### config.mk
export PLATFORM = ihp-sg13g2
export DESIGN_NAME = vga_pattern_gen_flat
export DESIGN_NICKNAME = d
export VERILOG_FILES = /design/src/rtl/vga_pattern_gen_if.sv /design/src/rtl/vga_pattern_gen.sv /design/src/flat_wrapper.sv
export SDC_FILE = /design/constraint.sdc
export NUM_CORES = 1
export LEC_CHECK = 0
export BUFFER_PORTS_ARGS = -buffer_cell sg13g2_buf_4
export CAP_MARGIN = 10
export CORE_AREA = 25 25 115 118
export CTS_CLUSTER_DIAMETER = 120
export DETAILED_ROUTE_END_ITERATION = 7
export DIE_AREA = 0 0 140 143
export GPL_TIMING_DRIVEN = 1
export PLACE_DENSITY = 0.75
export RECOVER_POWER = 100
export SYNTH_ARGS = -nofsm -noshare
export SYNTH_HDL_FRONTEND = slang
export SYNTH_SLANG_ARGS = --single-unit
### constraint.sdc
create_clock -name clk -period 1.2 [get_ports clk]
set_clock_uncertainty 0.15 [all_clocks]
set_input_delay 0.12 -clock clk [delete_from_list [all_inputs] [get_ports clk]]
set_output_delay 0.12 -clock clk [all_outputs]
set_load 0.01 [all_outputs]
### src/rtl/vga_pattern_gen_if.sv
// vga_pattern_gen_if: raster-position inputs and pixel/frame-status outputs of the pattern source.
`default_nettype none

interface vga_pattern_gen_if #(
  parameter int FCNT_W = 16
);
  logic [9:0]        h_addr;
  logic [9:0]        v_addr;
  logic              valid;
  logic              vsync;
  logic [2:0]        mode_req;
  logic [23:0]       data;
  logic [2:0]        mode;
  logic              frame_tick;
  logic [FCNT_W-1:0] frame_cnt;

  // Raster side: supplies pixel coordinates and collects colour.
  modport master (
    output h_addr, v_addr, valid, vsync, mode_req,
    input  data, mode, frame_tick, frame_cnt
  );

  // Pattern generator side.
  modport slave (
    input  h_addr, v_addr, valid, vsync, mode_req,
    output data, mode, frame_tick, frame_cnt
  );
endinterface

`default_nettype wire

### src/rtl/vga_pattern_gen.sv
// vga_pattern_gen: multi-mode VGA test-pattern source with frame-synchronous mode switching.
// Optional per-frame scroll of mode 4 enabled by macro VGA_PATTERN_SCROLL_EN.
`default_nettype none

module vga_pattern_gen #(
  parameter int BAR_LOG2    = 6,
  parameter int CELL_LOG2   = 5,
  parameter int SCROLL_STEP = 4,
  parameter int FCNT_W      = 16
) (
  input  wire logic         clk,
  input  wire logic         reset,
  vga_pattern_gen_if.slave  bus
);

  logic              vsync_dly_q;
  logic [2:0]        mode_q;
  logic [23:0]       data_q,  data_d;
  logic              tick_q;
  logic [FCNT_W-1:0] fcnt_q;
  logic [9:0]        off_w;
  logic              boundary_w;

  assign boundary_w = vsync_dly_q & ~bus.vsync;

  function automatic logic [23:0] pal(input logic [2:0] idx);
    case (idx)
      3'd0:    return 24'hff0000;
      3'd1:    return 24'h00ff00;
      3'd2:    return 24'h0000ff;
      3'd3:    return 24'hffff00;
      3'd4:    return 24'hff00ff;
      3'd5:    return 24'h00ffff;
      3'd6:    return 24'hffffff;
      default: return 24'h000000;
    endcase
  endfunction

`ifdef VGA_PATTERN_SCROLL_EN
  logic [9:0] off_q, off_d;

  // Consecutive mode-4 frames advance the scroll; entering mode 4 restarts it.
  always_comb begin
    off_d = off_q;
    if (boundary_w && bus.mode_req == 3'd4) begin
      off_d = (mode_q == 3'd4) ? off_q + 10'(SCROLL_STEP) : 10'd0;
    end
  end

  always_ff @(posedge clk or negedge reset) begin
    if (!reset) off_q <= 10'd0;
    else        off_q <= off_d;
  end

  assign off_w = off_q;
`else
  assign off_w = 10'd0;
`endif

  always_comb begin
    logic [9:0] sx;
    sx     = bus.h_addr + off_w;
    data_d = 24'h000000;
    if (bus.valid) begin
      case (mode_q)
        3'd0: data_d = pal(3'((bus.h_addr >> BAR_LOG2) & 10'd7));
        3'd1: data_d = pal(3'((bus.v_addr >> BAR_LOG2) & 10'd7));
        3'd2: data_d = (1'(((bus.h_addr ^ bus.v_addr) >> CELL_LOG2) & 10'd1))
                       ? 24'h000000 : 24'hffffff;
        3'd3: data_d = {bus.h_addr[9:2], bus.v_addr[8:1],
                        bus.h_addr[9:2] ^ bus.v_addr[8:1]};
        3'd4: data_d = pal(3'((sx >> BAR_LOG2) & 10'd7));
        default: data_d = 24'h808080;
      endcase
    end
  end

  always_ff @(posedge clk or negedge reset) begin
    if (!reset) begin
      vsync_dly_q <= 1'b1;
      mode_q      <= 3'd0;
      data_q      <= 24'h000000;
      tick_q      <= 1'b0;
      fcnt_q      <= '0;
    end else begin
      vsync_dly_q <= bus.vsync;
      data_q      <= data_d;
      tick_q      <= boundary_w;
      if (boundary_w) begin
        mode_q <= bus.mode_req;
        fcnt_q <= fcnt_q + 1'b1;
      end
    end
  end

  assign bus.data       = data_q;
  assign bus.mode       = mode_q;
  assign bus.frame_tick = tick_q;
  assign bus.frame_cnt  = fcnt_q;

endmodule

`default_nettype wire

### src/flat_wrapper.sv
// flat-port wrapper written by rule: the top's interface ports become plain ports
module vga_pattern_gen_flat 
#(
  parameter int BAR_LOG2    = 6,
  parameter int CELL_LOG2   = 5,
  parameter int SCROLL_STEP = 4,
  parameter int FCNT_W      = 16
)
  (clk, reset, bus_h_addr, bus_v_addr, bus_valid, bus_vsync, bus_mode_req, bus_data, bus_mode, bus_frame_tick, bus_frame_cnt);
  vga_pattern_gen_if #(.FCNT_W(FCNT_W)) bus_i ();
  input  wire logic clk;
  input  wire logic reset;
  input wire logic [$bits(bus_i.h_addr)-1:0] bus_h_addr;
  input wire logic [$bits(bus_i.v_addr)-1:0] bus_v_addr;
  input wire logic [$bits(bus_i.valid)-1:0] bus_valid;
  input wire logic [$bits(bus_i.vsync)-1:0] bus_vsync;
  input wire logic [$bits(bus_i.mode_req)-1:0] bus_mode_req;
  output wire logic [$bits(bus_i.data)-1:0] bus_data;
  output wire logic [$bits(bus_i.mode)-1:0] bus_mode;
  output wire logic [$bits(bus_i.frame_tick)-1:0] bus_frame_tick;
  output wire logic [$bits(bus_i.frame_cnt)-1:0] bus_frame_cnt;
  assign bus_i.h_addr = bus_h_addr;
  assign bus_i.v_addr = bus_v_addr;
  assign bus_i.valid = bus_valid;
  assign bus_i.vsync = bus_vsync;
  assign bus_i.mode_req = bus_mode_req;
  assign bus_data = bus_i.data;
  assign bus_mode = bus_i.mode;
  assign bus_frame_tick = bus_i.frame_tick;
  assign bus_frame_cnt = bus_i.frame_cnt;
  vga_pattern_gen #(.BAR_LOG2(BAR_LOG2), .CELL_LOG2(CELL_LOG2), .SCROLL_STEP(SCROLL_STEP), .FCNT_W(FCNT_W)) u_core (.clk(clk), .reset(reset), .bus(bus_i));
endmodule
==> flow_metrics.env, run 1 <==
export IMPL_synth_xor_area_share_pct=11.8
export IMPL_synth_seq_cells=45
export IMPL_avgRoutedWirePerCell_um=25.1
export IMPL_cpMaxStageDelayCell="dlygate4sd3_1"
export IMPL_grt_usage_pct=5.65
export IMPL_drc=0
export IMPL_grt_pass1_wl_mm=11.9
export IMPL_peakVddDrop_uv=8140
export IMPL_dr_pass1_iters=4
export IMPL_vias_per_cell=5.33
export IMPL_critPathCaptureType="register"
export IMPL_syn_to_final_growth_pct=43.5
export IMPL_row_count=24
export IMPL_vias=1673
export IMPL_post_route_cells_drive_above_1_share_pct=17.8
export IMPL_grt_max_degree=9
export IMPL_synth_warnings=1
export IMPL_antennaDiodeCount=0
export IMPL_fin_setup_tns_ns=0
export IMPL_synth_nets=208
export IMPL_drv_slew=0
export IMPL_setup_viol=0
export IMPL_cts_tree="built"
export IMPL_ios=71
export IMPL_avgSynthCellArea_um2=19.7
export IMPL_die_h_um=143
export IMPL_power_density_nw_per_um2=725
export IMPL_gp_congestion=0.534
export IMPL_die_area_um2=20000
export IMPL_insertion_delay_ns=0.23
export IMPL_muxShareOfSynthArea_pct=0.508
export IMPL_crit_type="in2reg"
export IMPL_seq_area_frac_synth_pct=61.7
export IMPL_grt_pass1_vias=1719
export IMPL_clk_path_buf_depth=2
export IMPL_cpMostUsedCell="buf_4"
export IMPL_well_tap_count=0
export IMPL_crit_chain="dlygate4sd3_1, buf_4, xnor2_1, a221oi_1, buf_4, a21oi_1"
export IMPL_path_buf_inv=3
export IMPL_dp_slack_ns=-0.179
export IMPL_synth_compound_area_share_pct=10.3
export IMPL_drt_wl_total_mm=7.90
export IMPL_coreArea_um2=8100
export IMPL_stdcell_count=314
export IMPL_yosys_area_share_simple_pct=12.5
export IMPL_dpl_hpwl_mm=5.84
export IMPL_worstPathMaxFanout=8
export IMPL_root_buffer="buf_4"
export IMPL_max_stage_delay_ns=0.37
export IMPL_drv_fanout=0
export IMPL_slew_headroom_pct=90.6
export IMPL_fin_util_pct=63.3
export IMPL_antenna_found_initial=0
export IMPL_crit_path_start_kind="primary input"
export IMPL_cellLeakagePower_nw=220
export IMPL_min_path_type="in2reg"
export IMPL_total_power_mw=3.72
export IMPL_status="complete, no violations"
export IMPL_cts_sinks=45
export IMPL_postSynthCellCount=181
export IMPL_worst_pin_slew_ns=0.235
export IMPL_post_route_period_util_pct=95.6
export IMPL_drtAntennaViolNets=0
export IMPL_synth_comb_area_leader="simple AND/OR/NAND/NOR gates"
export IMPL_netlist_area_um2=3570
export IMPL_dieWidth_um=140
export IMPL_htreeDepth=3
export IMPL_worstPathArrival_ns=1.11
export IMPL_required_ns=1.16
export IMPL_cap_violations=0
export IMPL_period_minus_slack_ns=1.15
export IMPL_num_nets_final=336
export IMPL_rsz0062_at_grt="yes"
export IMPL_cp_top_family="buffers and inverters"
export IMPL_max_freq_mhz=872
export IMPL_path_clk_slew_ns=0.05
export IMPL_port_buffers=66
export IMPL_ys_types=24
export IMPL_cts_buffers=9
export IMPL_dp_cells=270
export IMPL_first_iter_violations=92
export IMPL_initial_core_util_pct=44.1
export IMPL_grt_ovfl_total=0
export IMPL_hold_viol=0
export IMPL_worst_slack_ns=0.0527
==> synth_stat cells <==
master    count  area, um^2
nor4_2        1        21.8
mux2_1        1        18.1
o21ai_1       2        18.1
xnor2_1      18         261
buf_1         8        58.1
buf_2         1        9.07
nor2_1        4        29.0
nand3_1       4        36.3
dfrbpq_1     45        2200
nor3_1        3        27.2
and3_1        1        12.7
a21oi_1      26         236
inv_1         6        32.7
a21o_1        3        38.1
xor2_1       11         160
nand4_1       4        43.5
and4_1        1        14.5
nor2b_1       2        18.1
buf_4         1        14.5
nand2_1      31         225
a22oi_1       3        32.5
a221oi_1      3        43.5
or2_1         1        9.07
nor4_1        1        10.9
==> flip-flops by register name, summed over array words and instances, names as in the netlist <==
name,count
u_core.bus.data,24
u_core.bus.frame_cnt,16
u_core.bus.frame_tick,1
u_core.bus.mode,3
u_core.vsync_dly_q,1
==> cells by family (layout without fill, tap and decap cells) <==
kind of cell,Yosys count,count (layout)
xor gates and xnor gates,29,29
AOI/OAI and AO/OA,37,37
muxes,1,1
buffers and inverters,16,149
DFF,45,45
and+or+nand+nor,53,53
==> layer usage <==
layer	part of all wire, %	wire length, um	up-vias	track usage, %
Metal1	-	-	907	-
Metal2	54	4280	725	15.5
Metal3	42	3300	41	7.81
Metal4	4.1	326	0	0.405
Metal5	0	0	-	0
==> metrics by stage <==
| step | hold WS, ns | instance area, um^2 |
|---|---|---|
| after floorplan | 0.0208 | 3580 |
| after global placement | 0.0966 | 4710 |
| after detailed placement | 0.0978 | 4710 |
| after CTS | 0.00595 | 5230 |
| after global routing | 0.0217 | 5130 |
| final | 0.0151 | 5130 |
==> cell usage in the layout, fill, tap and decap left out, drive strengths merged, types with 4 or more instances in the layout <==
| master | instances |
|---|---|
| dfrbpq | 45 |
| nand4 | 4 |
| xor2 | 11 |
| xnor2 | 18 |
| a21oi | 26 |
| nor2 | 4 |
| dlygate4sd2 | 13 |
| dlygate4sd3 | 18 |
| nand3 | 4 |
| inv | 9 |
| nand2 | 31 |
| buf | 108 |
==> worst min-delay path: stages <==
cell and delay [ns]:
buf_4 0.06, inv_1 0.13, a21oi_1 0.06
==> path summary, 6_finish.rpt <==
check                                         start                        to  slack [ns]  cells past startpoint
max in group asynchronous                     reset       u_core.bus.data[20]        0.12                      4
min reg2reg                u_core.bus.frame_cnt[12]  u_core.bus.frame_cnt[12]        0.14                      1
max reg2reg                 u_core.bus.frame_cnt[0]  u_core.bus.frame_cnt[15]        0.08                      5
min in group asynchronous                     reset        u_core.bus.mode[0]        0.42                      2
min                                       bus_valid        u_core.bus.data[5]        0.02                      3
max                                   bus_h_addr[6]       u_core.bus.data[17]        0.05                      6
==> where the power goes <==
| part | internal (mW) | switching (mW) | total, mW |
|---|---|---|---|
| logic | 0.344 | 0.339 | 0.683 |
| registers | 2.32 | 0.0574 | 2.38 |
| clock network | 0.320 | 0.338 | 0.659 |
| total | 2.98 | 0.735 | 3.72 |
==> cell type report <==
class | instances | area, um^2
clock buffers | 13 | 160
fillers | 412 | 2970
inverters | 6 | 34.5
clock inverters | 3 | 16.3
multi-input cells | 120 | 1290
repair buffers | 127 | 1420
flip-flops and latches | 45 | 2220
==> what timing repair did <==
item | CTS | global route
hold endpoints to repair | 29 | 0
setup buffers | 2 | 8
resized for setup | 0 | 12
endpoints found under the setup margin | 16 | 29
pin swaps | 2 | 4
hold buffers | 19 | 0
Power figures use the tool's default switching activity.
==> run 2, diff against run 1 <==
--- a/config.mk
+++ b/config.mk
@@ -5,14 +5,15 @@
 export SDC_FILE = /design/constraint.sdc
 export NUM_CORES = 1
 export LEC_CHECK = 0
+export ABC_AREA = 1
 export BUFFER_PORTS_ARGS = -buffer_cell sg13g2_buf_4
 export CAP_MARGIN = 10
-export CORE_AREA = 25 25 115 118
+export CORE_AREA = 25 25 114 117
 export CTS_CLUSTER_DIAMETER = 120
 export DETAILED_ROUTE_END_ITERATION = 7
-export DIE_AREA = 0 0 140 143
+export DIE_AREA = 0 0 139 142
 export GPL_TIMING_DRIVEN = 1
-export PLACE_DENSITY = 0.75
+export PLACE_DENSITY = 0.76
 export RECOVER_POWER = 100
 export SYNTH_ARGS = -nofsm -noshare
 export SYNTH_HDL_FRONTEND = slang
==> constraint.sdc (replaced) <==
create_clock -name clk -period 1.2 [get_ports clk]
set_clock_uncertainty 0.15 [all_clocks]
set_input_delay 0.12 -clock clk [delete_from_list [all_inputs] [get_ports clk]]
set_output_delay 0.12 -clock clk [all_outputs]
set_load 0.1 [all_outputs]
==> flow_metrics.env, run 2 <==
export IMPL_gp_congestion=0.539
export IMPL_grt_pass1_wl_mm=12.4
export IMPL_dr_pass1_iters=4
export IMPL_synth_most_common_cell="dfrbpq_1"
export IMPL_worst_pin_slew_ns=0.444
export IMPL_cpMaxStageDelayCell="dfrbpq_2"
export IMPL_grt_pass1_vias=1760
export IMPL_min_path_type="in2reg"
export IMPL_seq_area_frac_synth_pct=62.6
export IMPL_synth_nets=218
export IMPL_final_common_cell="buf_1"
export IMPL_dp_cells=296
export IMPL_ys_types=19
export IMPL_dieWidth_um=139
export IMPL_drtAntennaViolNets=0
export IMPL_peakVddDrop_uv=5740
export IMPL_cap_violations=0
export IMPL_wl_metal4_um=314
export IMPL_path_buf_inv=1
export IMPL_synthTopCellsByArea="dfrbpq_1 (63%), a21oi_1 (6.4%), nand2_1 (5.8%), nor2_1 (3.3%), xnor2_1 (3.3%)"
export IMPL_required_ns=1.16
export IMPL_htreeDepth=3
export IMPL_initial_core_util_pct=45.9
export IMPL_post_route_period_util_pct=118
export IMPL_cellLeakagePower_nw=194
export IMPL_netlist_area_um2=3520
export IMPL_num_nets_final=356
export IMPL_root_buffer="buf_4"
export IMPL_max_stage_delay_ns=0.20
export IMPL_row_count=23
export IMPL_stdcell_count=334
export IMPL_grt_ovfl_total=0
export IMPL_crit_type="reg2reg"
export IMPL_synth_ff_type="dfrbpq_1"
export IMPL_rsz0062_at_grt="yes"
export IMPL_crit_path_start_kind="register"
export IMPL_synth_largest_area_cell="dfrbpq_1"
export IMPL_worst_slack_ns=-0.219
export IMPL_postPlaceCellArea_um2=4810
export IMPL_well_tap_count=0
export IMPL_crit_chain="inv_4, nor3_2, nand4_1, nor3_2, nand4_1, nor3_2, nand3_1, xnor2_1"
export IMPL_hold_viol=0
export IMPL_worstPathMaxFanout=4
export IMPL_period_minus_slack_ns=1.42
export IMPL_synth_top_area_share_pct=62.6
export IMPL_synth_seq_cells=45
export IMPL_cpMostUsedCell="nor3_2"
export IMPL_metal3_length_mm=3.41
export IMPL_critPathCaptureType="register"
export IMPL_cts_tree="built"
export IMPL_dpl_hpwl_mm=6.36
export IMPL_synth_warnings=1
export IMPL_max_freq_mhz=705
export IMPL_post_route_cells_drive_above_1_share_pct=23.1
export IMPL_failed_checks="negative setup slack"
export IMPL_metal2_length_mm=4.57
export IMPL_die_h_um=142
export IMPL_first_iter_violations=103
export IMPL_insertion_delay_ns=0.23
export IMPL_die_area_um2=19700
export IMPL_layout_common_cells="buf_1 (75), dfrbpq_1 (37), buf_4 (29), a21oi_1 (24)"
export IMPL_vias=1765
export IMPL_drt_wl_total_mm=8.29
export IMPL_setup_viol=10
export IMPL_status="finished, violations left"
export IMPL_drv_slew=0
export IMPL_grt_usage_pct=5.80
export IMPL_avgSynthCellArea_um2=18.4
export IMPL_clk_path_buf_depth=2
export IMPL_cts_buffers=9
export IMPL_power_density_nw_per_um2=863
export IMPL_cts_sinks=45
export IMPL_synth_cells_most_frequent="dfrbpq_1 (45), nand2_1 (28), a21oi_1 (25), inv_1 (18), nor2_1 (16)"
export IMPL_grt_max_degree=9
export IMPL_cp_top_family="simple AND/OR/NAND/NOR gates"
export IMPL_antenna_found_initial=0
export IMPL_vias_per_cell=5.28
export IMPL_path_clk_slew_ns=0.05
export IMPL_worstPathArrival_ns=1.37
export IMPL_largest_register_ffs=24
export IMPL_postSynthCellCount=191
export IMPL_total_power_mw=4.34
export IMPL_antennaDiodeCount=0
export IMPL_syn_to_final_growth_pct=42.7
export IMPL_drv_fanout=0
export IMPL_slew_headroom_pct=82.3
export IMPL_port_buffers=66
export IMPL_stdcell_area_um2=5030
export IMPL_coreArea_um2=7680
export IMPL_drc=0
export IMPL_ios=71
export IMPL_avgRoutedWirePerCell_um=24.8
run 2: final cells by class:
class	count	area (um^2)
Sequential cell	45	2220
Clock inverter	3	16.3
Inverter	19	114
Timing Repair Buffer	131	1290
Fill cell	414	2650
Clock buffer	13	160
Multi-Input combinational cell	123	1220
run 2: per-layer routing:
layer / vias to the layer above / GRT usage (%) / part of all wire (%)
Metal1: 953 / - / -
Metal2: 761 / 15.6 / 55
Metal3: 51 / 8.32 / 41
Metal4: 0 / 0.282 / 3.8
Metal5: - / 0 / 0
run 2: per-stage QoR:
step                      hold WS, ns  util [%]  TNS, ns  setup slack [ns]
after floorplan                0.0208         -    -3.27            -0.563
after global placement          0.124      62.6    -1.46            -0.159
after detailed placement        0.125      62.6    -2.37            -0.206
after CTS                    0.000314      69.0   -0.940            -0.214
after global routing          0.00422      65.5    -2.85            -0.378
final                          0.0172      65.5    -1.13            -0.219
run 2: path summary, 6_finish.rpt:
kind	start	end	depth (start not counted)	slack, ns
worst max-delay path	u_core.bus.frame_cnt[0]	u_core.bus.frame_cnt[14]	8	-0.22
min in group asynchronous	reset	u_core.bus.frame_cnt[4]	2	0.11
worst min register to register	u_core.bus.frame_cnt[15]	u_core.bus.frame_cnt[15]	1	0.14
max in group asynchronous	reset	u_core.bus.frame_cnt[13]	3	0.47
worst max register to register	u_core.bus.frame_cnt[0]	u_core.bus.frame_cnt[14]	8	-0.22
worst min-delay path	bus_h_addr[8]	u_core.bus.data[6]	4	0.02
run 2: cells by family (layout without fill, tap and decap cells):
| logic type | count (synthesis) | in the layout | synth area share, % |
|---|---|---|---|
| xor gates and xnor gates | 16 | 16 | 6.60 |
| buffers and inverters | 23 | 166 | 3.92 |
| AOI/OAI and AO/OA | 41 | 41 | 11.2 |
| and+or+nand+nor | 65 | 65 | 15.2 |
| muxes | 1 | 1 | 0.515 |
| DFF | 45 | 45 | 62.6 |
run 2: power breakdown:
group | switching (mW) | internal [mW] | total (mW)
clock | 0.320 | 0.320 | 0.640
sequential | 0.0555 | 2.30 | 2.36
combinational | 1.02 | 0.316 | 1.34
run 2: what timing repair did:
| item | CTS | global route |
|---|---|---|
| hold buffers | 17 | 0 |
| pin swaps | 1 | 1 |
| gates resized for setup | 2 | 9 |
| setup buffers | 3 | 3 |
| gates cloned | 0 | 0 |
| setup endpoints to repair | 18 | 19 |
| hold endpoints to repair | 20 | 0 |
run 2: worst register-to-register path, delay by kind of cell, from the launching register on:
family	cells	stage delay, ns
AND/OR/NAND/NOR	6	0.80
XOR/XNOR	1	0.12
buffers and inverters	1	0.03
flip-flops	1	0.20
==> run 3, diff against run 2 <==
==> constraint.sdc (replaced) <==
create_clock -name clk -period 1.25 [get_ports clk]
set_clock_uncertainty 0.15 [all_clocks]
set_input_delay 0.125 -clock clk [delete_from_list [all_inputs] [get_ports clk]]
set_output_delay 0.125 -clock clk [all_outputs]
set_load 0.1 [all_outputs]
==> flow_metrics.env, run 3 (same netlist as run 2, synthesis figures left out) <==
export IMPL_status="finished, violations left"
export IMPL_failed_checks="negative setup slack"
export IMPL_period_minus_slack_ns=1.43
export IMPL_die_h_um=142
export IMPL_post_route_period_util_pct=115
export IMPL_rsz0062_at_grt="yes"
export IMPL_syn_to_final_growth_pct=42.6
export IMPL_ios=71
export IMPL_worstPathMaxFanout=4
export IMPL_grt_max_degree=9
export IMPL_drt_wl_total_mm=8.02
export IMPL_clk_path_buf_depth=2
export IMPL_root_buffer="buf_4"
export IMPL_row_count=23
export IMPL_gp_congestion=0.533
export IMPL_cts_sinks=45
export IMPL_min_path_type="in2reg"
export IMPL_hold_viol=0
export IMPL_fillers=380
export IMPL_avgRoutedWirePerCell_um=24.3
export IMPL_port_buffers=66
export IMPL_drc=0
export IMPL_worst_pin_slew_ns=0.441
export IMPL_worstPathArrival_ns=1.40
export IMPL_worst_slack_ns=-0.183
export IMPL_grt_pass1_wl_mm=12.1
export IMPL_drv_slew=0
export IMPL_grt_usage_pct=5.62
export IMPL_drv_fanout=0
export IMPL_initial_core_util_pct=45.9
export IMPL_critPathCaptureType="register"
export IMPL_slew_headroom_pct=82.4
export IMPL_cellLeakagePower_nw=202
export IMPL_htreeDepth=3
export IMPL_max_freq_mhz=698
export IMPL_dieWidth_um=139
export IMPL_crit_path_start_kind="register"
export IMPL_antenna_found_initial=0
export IMPL_largest_register_ffs=24
export IMPL_first_iter_violations=89
export IMPL_fin_util_pct=65.4
export IMPL_peakVddDrop_uv=4450
export IMPL_grt_pass1_vias=1804
export IMPL_cts_buffers=9
export IMPL_final_common_cell="buf_1"
export IMPL_post_route_cells_drive_above_1_share_pct=20.3
export IMPL_insertion_delay_ns=0.23
export IMPL_dr_pass1_iters=4
export IMPL_die_area_um2=19700
export IMPL_fin_setup_tns_ns=-0.855
export IMPL_crit_type="reg2reg"
export IMPL_well_tap_count=0
export IMPL_vias_per_cell=5.31
export IMPL_num_nets_final=352
export IMPL_path_clk_slew_ns=0.05
export IMPL_coreArea_um2=7680
export IMPL_dpl_hpwl_mm=6.16
export IMPL_required_ns=1.21
export IMPL_vias=1753
export IMPL_setup_viol=8
export IMPL_layout_common_cells="buf_1 (75), dfrbpq_1 (37), buf_4 (30), a21oi_1 (25), nand2_1 (24)"
export IMPL_power_density_nw_per_um2=831
export IMPL_drtAntennaViolNets=0
export IMPL_antennaDiodeCount=0
export IMPL_grt_ovfl_total=0
export IMPL_cap_violations=0
export IMPL_cts_tree="built"
export IMPL_stdcell_count=330
export IMPL_dp_cells=282
[run 3: power breakdown]
| group | internal (mW) | switching, mW |
|---|---|---|
| clock network | 0.307 | 0.316 |
| registers | 2.21 | 0.0540 |
| logic | 0.309 | 0.973 |
[run 3: area by class of cell]
| cell class | count | area [um^2] | area share (%) |
|---|---|---|---|
| clock buffer | 13 | 160 | 3.18 |
| clock inverter | 3 | 16.3 | 0.325 |
| inverter | 19 | 116 | 2.31 |
| multi-input combinational | 123 | 1220 | 24.2 |
| sequential | 45 | 2220 | 44.2 |
| timing repair buffer | 127 | 1300 | 25.8 |
[run 3: per-stage QoR]
step	cell area [um^2]	total power, mW	setup WS (ns)	hold WS [ns]
2_1_floorplan	3570	3.18	-0.513	0.0258
3_3_place_gp	4690	3.62	-0.117	0.127
3_5_place_dp	4690	3.63	-0.161	0.131
4_1_cts	5280	4.31	-0.144	0.000396
5_1_grt	5020	4.33	-0.304	0.00470
6_report	5020	4.17	-0.183	0.00613
[run 3: final timing paths]
path / to / from / cells after the start / slack, ns
setup / recovery: u_core.bus.frame_cnt[14] / u_core.bus.frame_cnt[0] / 8 / -0.18
hold / removal: u_core.bus.data[6] / bus_h_addr[8] / 4 / 0.006
setup reg to reg: u_core.bus.frame_cnt[14] / u_core.bus.frame_cnt[0] / 8 / -0.18
hold reg to reg: u_core.bus.frame_cnt[15] / u_core.bus.frame_cnt[15] / 1 / 0.14
max in group asynchronous: u_core.bus.data[17] / reset / 3 / 0.24
min in group asynchronous: u_core.bus.data[0] / reset / 2 / 0.43
[run 3: metal layers]
| layer | routed length, um | part of all wire (%) | up-vias | global-route usage (%) |
|---|---|---|---|---|
| Metal2 | 4370 | 55 | 789 | 14.7 |
| Metal4 | 99 | 1.2 | 0 | 0 |
| Metal5 | 0 | 0 | - | 0 |
| Metal3 | 3550 | 44 | 22 | 8.56 |
| Metal1 | - | - | 942 | - |
[run 3: repair_timing]
item | 4_1_cts | 5_1_grt
endpoints found under the hold margin | 23 | 0
pin swaps | 0 | 0
setup endpoints to repair | 5 | 27
resized for setup | 2 | 9
setup buffers | 9 | 6
hold buffers | 21 | 0
[run 3: worst max-delay path, stage by stage, from the launching register on]
cell	delay, ns
dfrbpq_2	0.20
inv_4	0.03
nor3_2	0.09
nand4_1	0.15
nor3_2	0.11
nand4_1	0.17
nor3_2	0.15
nand3_1	0.14
xnor2_1	0.12
